### config.mk
export PLATFORM = asap7
export DESIGN_NAME = reg_writeback_queue
export DESIGN_NICKNAME = d
export VERILOG_FILES = /design/src/rtl/reg_writeback_queue.sv
export SDC_FILE = /design/constraint.sdc
export NUM_CORES = 1
export LEC_CHECK = 0
export BUFFER_PORTS_ARGS = -buffer_cell BUFx2_ASAP7_75t_R
export CAP_MARGIN = 10
export CORE_AREA = 2.5 2.5 25 47.6
export CORNER = TC
export CTS_CLUSTER_DIAMETER = 40
export CTS_CLUSTER_SIZE = 24
export DETAILED_ROUTE_END_ITERATION = 8
export DIE_AREA = 0 0 27.5 50.1
export PLACE_DENSITY = 0.64
export SLEW_MARGIN = 10
export SYNTH_ARGS = -nofsm -noshare
export SYNTH_HDL_FRONTEND = slang
export SYNTH_SLANG_ARGS = --single-unit
### constraint.sdc
# times in ps, capacitances in fF
create_clock -name clk_in -period 465 [get_ports clk_in]
set_input_delay 69.75 -clock clk_in [delete_from_list [all_inputs] [get_ports clk_in]]
set_output_delay 69.75 -clock clk_in [all_outputs]
set_load 1 [all_outputs]
### src/rtl/reg_writeback_queue.sv
// Writeback queue sitting in front of a single register-file write port.
// Buffers results in order, drains one per unstalled cycle, and forwards pending values.
module reg_writeback_queue #(
  parameter int DATA_WIDTH_POW = 6,
  parameter int DATA_WIDTH     = 1 << DATA_WIDTH_POW,
  parameter int DEPTH          = 4
) (
  input  logic                       clk_in,
  input  logic                       reset,
  input  logic                       wbValid_in,
  output logic                       wbReady_out,
  input  logic [4:0]                 wbRd_in,
  input  logic [DATA_WIDTH-1:0]      wbData_in,
  input  logic                       stall_in,
  output logic                       regWrite_ctrl,
  output logic [4:0]                 rd_out,
  output logic [DATA_WIDTH-1:0]      writeData_out,
  input  logic [4:0]                 rs1_in,
  input  logic [4:0]                 rs2_in,
  output logic                       fwd1Hit_out,
  output logic                       fwd2Hit_out,
  output logic [DATA_WIDTH-1:0]      fwd1Data_out,
  output logic [DATA_WIDTH-1:0]      fwd2Data_out,
  output logic [$clog2(DEPTH):0]     count_out
);

  localparam int PTR_W = $clog2(DEPTH);
  localparam int CNT_W = PTR_W + 1;

  typedef struct packed {
    logic                  hit;
    logic [DATA_WIDTH-1:0] data;
  } fwd_t;

  logic [4:0]            rd_mem   [DEPTH];
  logic [DATA_WIDTH-1:0] data_mem [DEPTH];
  logic [PTR_W-1:0]      head;
  logic [PTR_W-1:0]      tail;
  logic                  push;
  logic                  pop;
  fwd_t                  fwd1;
  fwd_t                  fwd2;

  // Handshake: a request transfers when wbValid_in && wbReady_out at a rising edge;
  // ready depends only on registered occupancy, never on a same-cycle drain.
  assign wbReady_out = !reset && (count_out < CNT_W'(DEPTH));
  assign push        = wbValid_in && wbReady_out && (wbRd_in != 5'd0);
  assign pop         = !reset && (count_out != '0) && !stall_in;

  always_ff @(posedge clk_in) begin
    if (push) begin
      rd_mem[tail]   <= wbRd_in;
      data_mem[tail] <= wbData_in;
    end
  end

  always_ff @(posedge clk_in) begin
    if (reset) begin
      head          <= '0;
      tail          <= '0;
      count_out     <= '0;
      regWrite_ctrl <= 1'b0;
      rd_out        <= 5'd0;
      writeData_out <= '0;
    end else begin
      if (push) begin
        tail <= tail + PTR_W'(1);
      end
      if (pop) begin
        head          <= head + PTR_W'(1);
        regWrite_ctrl <= 1'b1;
        rd_out        <= rd_mem[head];
        writeData_out <= data_mem[head];
      end else begin
        regWrite_ctrl <= 1'b0;
      end
      case ({push, pop})
        2'b10:   count_out <= count_out + CNT_W'(1);
        2'b01:   count_out <= count_out - CNT_W'(1);
        default: count_out <= count_out;
      endcase
    end
  end

  // Walk oldest to youngest so a younger match overrides; output stage is weakest.
  function automatic fwd_t lookup(input logic [4:0] rs);
    fwd_t             r;
    logic [PTR_W-1:0] idx;
    r = '0;
    if (regWrite_ctrl && (rd_out == rs)) begin
      r.hit  = 1'b1;
      r.data = writeData_out;
    end
    for (int k = 0; k < DEPTH; k++) begin
      idx = head + PTR_W'(k);
      if ((CNT_W'(k) < count_out) && (rd_mem[idx] == rs)) begin
        r.hit  = 1'b1;
        r.data = data_mem[idx];
      end
    end
    if ((rs == 5'd0) || reset) begin
      r = '0;
    end
    return r;
  endfunction

  always_comb begin
    fwd1 = lookup(rs1_in);
    fwd2 = lookup(rs2_in);
  end

  assign fwd1Hit_out  = fwd1.hit;
  assign fwd1Data_out = fwd1.data;
  assign fwd2Hit_out  = fwd2.hit;
  assign fwd2Data_out = fwd2.data;

endmodule

==> out/qor_table.md <==
| Stage | Parameter | This run |
| --- | --- | --- |
| clock network | Clock Latency Late Sink | 81 ps |
| synthesis | Share of async-settable or async-resettable flops after synthesis | 0% |
| power and ir drop | Total power per unit cell area | 9020 mW/mm^2 |
| cells and area | Non-Filler Instances | 4195 |
| floorplan | Die width | 27.5 microns |
| critical path | R2R Setup Slk | 117 ps |
| clock network | Clock H-tree levels | 1 |
| cells and area | Area taken by flip-flops and latches | 104 sq um |
| critical path | Type of destination of the critical path | primary output |
| clock network | Buffer depth of the longest clock path | 3 |
| critical path | Type of origin of the critical path | flop |
| synthesis | Most common flop cell mapped by yosys | DFFHQNx1_ASAP7_75t_R |
| job | Number of violations of the max-capacitance limit | 0 |
| routing | Residual antenna-violating net count after detailed routing | 0 |
| sta | Setup slack after layout | -157 ps |
| sta | Fin. Hold Viols | 0 |
| routing | Via total after detailed routing | 36566 |
| sta | Part of the cycle the worst path needs | 134% |
| synthesis | Net Count, Synth | 3753 |
| floorplan | Die footprint | 0.00138 sq mm |
| cells and area | Layout fillers | 5038 |
| place | Number of cells in the design after placement | 4120 |
| critical path | Worst flop-to-flop path endpoint | writeData_out[14]$_SDFFE_PP0P_ |
| clock network | Clock tree from TritonCTS | done |
| place | Port-buffer cells | 286 |
| sta | Final Critical Period | 622 ps |
| global route | Wire length of the first global-routing pass | 18500 microns |
| sta | Slew @ Worst Pin | 255 ps |
| power and ir drop | Maximum ir drop on the vdd rail | 0.00388 V |
| sta | Final setup violation count | 130 |
| sta | Unrepaired setup endpoints after global routing | yes |
| routing | DRT Wirelength | 13300 microns |
| routing | First-pass detailed-route iteration total | 8 |
| cells and area | Multi-input logic area | 266 sq um |
| synthesis | Number of storage elements in the synthesis netlist | 355 |
| cells and area | Count of nets after finishing | 3940 |
| floorplan | Effective utilization at floorplan | 40.9% |
| floorplan | Area of the core | 0.00100 sq mm |
| critical path | Crit-path max FO | 102 |
| place | Routability cong. | 0.589 |
| min path | Worst hold path type | in -> reg |
| global route | Vias in the first global route | 30800 |
| synthesis | Syn Std Cell Area | 411 sq um |
| sta | Number of pins with negative max-slew slack in the final report | 0 |
| floorplan | Y dimension of the die | 50.1 microns |
| global route | Total global routing overflow | 0 |
| critical path | FF-to-FF path depth | 7 |
| place | Cell area after placement | 436 sq um |
| synthesis | Cell count after synthesis | 3670 |
| global route | Pin count of the biggest net entering global routing | 167 |
| global route | GRT Resource Usage Total | 10.7% |
| clock network | Clock root buffer master | BUFx16f_ASAP7_75t_R |
| sta | Worst clock skew | 7.37 ps |
| routing | WL M4 | 2170 microns |
| floorplan | Number of cell rows | 166 |
| routing | Routed wire length per instance | 3.17 microns |
| cells and area | Area overhead of the layout relative to synthesis | 11.1% |
| critical path | Setup Crit Path Kind | reg -> out |
| run status | Violations in the final reports | negative setup slack |
| cells and area | Total non-filler cell area in the finished layout | 457 sq um |
| clock network | Inserted Clock Buffers | 18 |
| floorplan | I/O pins | 287 |
| min path | Endpoint with the worst hold slack | count_out[2]$_SDFFE_PP0P_ |
| synthesis | Yosys Warn Count | 1 |
| min path | Number of cells on the worst hold path | 2 |
| power and ir drop | Leak pwr | 482 nW |
| sta | Fmax | 1610 MHz |
| run status | Result of the run | finished, violations left |
| synthesis | Sequential-to-total area share from yosys stat | 25.2% |
| place | HPWL reported at the end of detailed placement | 8920 microns |
| place | Worst setup slack after placement | -43.7 ps |
| routing | Number of violations reported at the end of detailed-routing iteration 0 | 1049 |
| sta | Max transition margin | 20.5% |
| routing | Wire length on M3 | 6090 microns |
| min path | Beginning of the worst hold path | reset |
| cells and area | Fraction of layout cells with a size suffix above 1 | 34.2% |
| synthesis | Mean post-synth cell area | 0.112 sq um |
| critical path | CP Data Arrival Time | 553 ps |
| power and ir drop | Total chip power | 0.00412 W |
| critical path | Endpoint required time on the critical path | 395 ps |
| clock network | Number of clock sinks seen by CTS | 355 |
| routing | Wire length on M2 | 4530 microns |
| clock network | Clock transition at the registers of the reported paths | 19 ps |
| routing | Number of vias per cell after detailed routing | 8.72 |
| cells and area | Diode insertion count for antenna repair | 0 |
| routing | Number of DRC violations after detailed routing | 0 |
| synthesis | Number of unique standard cell types used by synthesis | 42 |
-- sequential cells by signal (all words and copies together) (netlist names), named ones only --
register and count:
count_out 3, rd_out 5, tail 2, head 2, data_mem 256, regWrite_ctrl 1, rd_mem 20, writeData_out 64
-- cells in the mapped netlist, types with 10 or more instances --
master	n	area share [%]
AO21x1_ASAP7_75t_R	775	16
NOR2x1_ASAP7_75t_R	416	8.8
OA211x2_ASAP7_75t_R	369	10
DFFHQNx1_ASAP7_75t_R	355	25
BUFx2_ASAP7_75t_R	325	5.8
INVx1_ASAP7_75t_R	305	3.2
NAND2x1_ASAP7_75t_R	287	6.1
OA21x2_ASAP7_75t_R	267	6.6
AO221x1_ASAP7_75t_R	155	5.5
AND3x1_ASAP7_75t_R	93	2.0
AO22x1_ASAP7_75t_R	67	2.1
AND2x2_ASAP7_75t_R	43	0.91
OR3x1_ASAP7_75t_R	38	0.81
BUFx3_ASAP7_75t_R	27	0.57
XNOR2x2_ASAP7_75t_R	24	0.94
OAI21x1_ASAP7_75t_R	20	0.57
AOI21x1_ASAP7_75t_R	16	0.45
XOR2x2_ASAP7_75t_R	11	0.43
AOI221x1_ASAP7_75t_R	10	0.50
-- cell families after synthesis --
logic type,share of synthesized area [%]
AO/OA/AOI/OAI,43.5
XOR/XNOR,1.41
buffers and inverters,10.4
flip-flops,25.2
AND/OR/NAND/NOR,19.4
-- power breakdown --
part | internal (W) | switching, W
registers | 0.00131 | 0.000272
logic | 0.000929 | 0.000869
clock network | 0.000424 | 0.000322
-- metal layers --
layer  part of all wire, %  vias up  GRT usage (%)
M7                   0.023        -              0
M6                   0.038        2              0
M5                     3.7       10           2.38
M4                      16      338           4.89
M3                      46     3249           21.0
M2                      34    19614           23.8
M1                       -    13353              -
-- how the worst max path moves through the flow --
stage,startpoint,end,slack [ps],depth (start not counted)
CTS,head[0]$_SDFFE_PP0P_,fwd2Data_out[38],-130,13
finish,head[1]$_SDFFE_PP0P_,fwd1Data_out[32],-157,8
floorplan,rs2_in[2],fwd2Data_out[20],15,11
global placement,head[0]$_SDFFE_PP0P_,fwd2Data_out[37],-39,11
global route,head[1]$_SDFFE_PP0P_,fwd2Data_out[25],-164,9
detailed placement,head[0]$_SDFFE_PP0P_,fwd2Data_out[37],-44,11
-- layout make-up --
cell class | instances | share of cell area, %
well taps | 332 | 2.12
repair buffers | 539 | 12.1
clock buffers | 26 | 1.93
inverters | 308 | 2.98
flip-flops and latches | 355 | 22.7
multi-input cells | 2635 | 58.2
-- cells in the final DEF, fill, tap and decap left out, drive strengths merged --
cell / synthesis / routed
OR2: 4 / 4
AND2: 43 / 43
OA211: 369 / 369
AOI211: 4 / 4
INV: 308 / 308
NOR2: 417 / 417
OA21: 267 / 267
AO22: 68 / 68
AO21: 775 / 775
AO221: 155 / 155
NAND2: 288 / 288
XOR2: 11 / 11
NOR3: 4 / 4
AO211: 6 / 6
AOI22: 2 / 2
OA222: 1 / 1
OA31: 3 / 3
AND5: 2 / 2
AND4: 2 / 2
OR4: 8 / 8
AOI221: 10 / 10
OR3: 38 / 38
OAI21: 20 / 20
AND3: 94 / 94
NAND3: 2 / 2
AOI21: 16 / 16
BUF: 372 / 565
DFFHQN: 355 / 355
XNOR2: 25 / 25
OR5: 1 / 1
-- critical path: stages, from the launching register on --
cell and delay [ps]:
DFFHQNx3_ASAP7_75t_R 79, BUFx3_ASAP7_75t_R 44, BUFx10_ASAP7_75t_R 39, BUFx24_ASAP7_75t_R 31
OA211x2_ASAP7_75t_R 97, AO21x1_ASAP7_75t_R 31, AO22x1_ASAP7_75t_R 29, OA21x2_ASAP7_75t_R 24
BUFx3_ASAP7_75t_R 19
-- metrics by stage --
step	util, %	setup TNS (ps)	hold slack [ps]
floorplan	-	0	70.2
global placement	43.4	-3953	72.3
detailed placement	43.4	-4507	72.5
CTS	44.7	-15862	0.565
global route	45.5	-18642	2.04
finish	45.5	-17271	9.15
-- what timing repair did --
item,4_1_cts,5_1_grt
gates resized for setup,55,109
hold endpoints to repair,0,0
setup buffers,12,12
pin swaps,9,82
hold buffers,0,0
endpoints found under the setup margin,130,130
cloned,10,13
(Power assumes the default switching activity.)
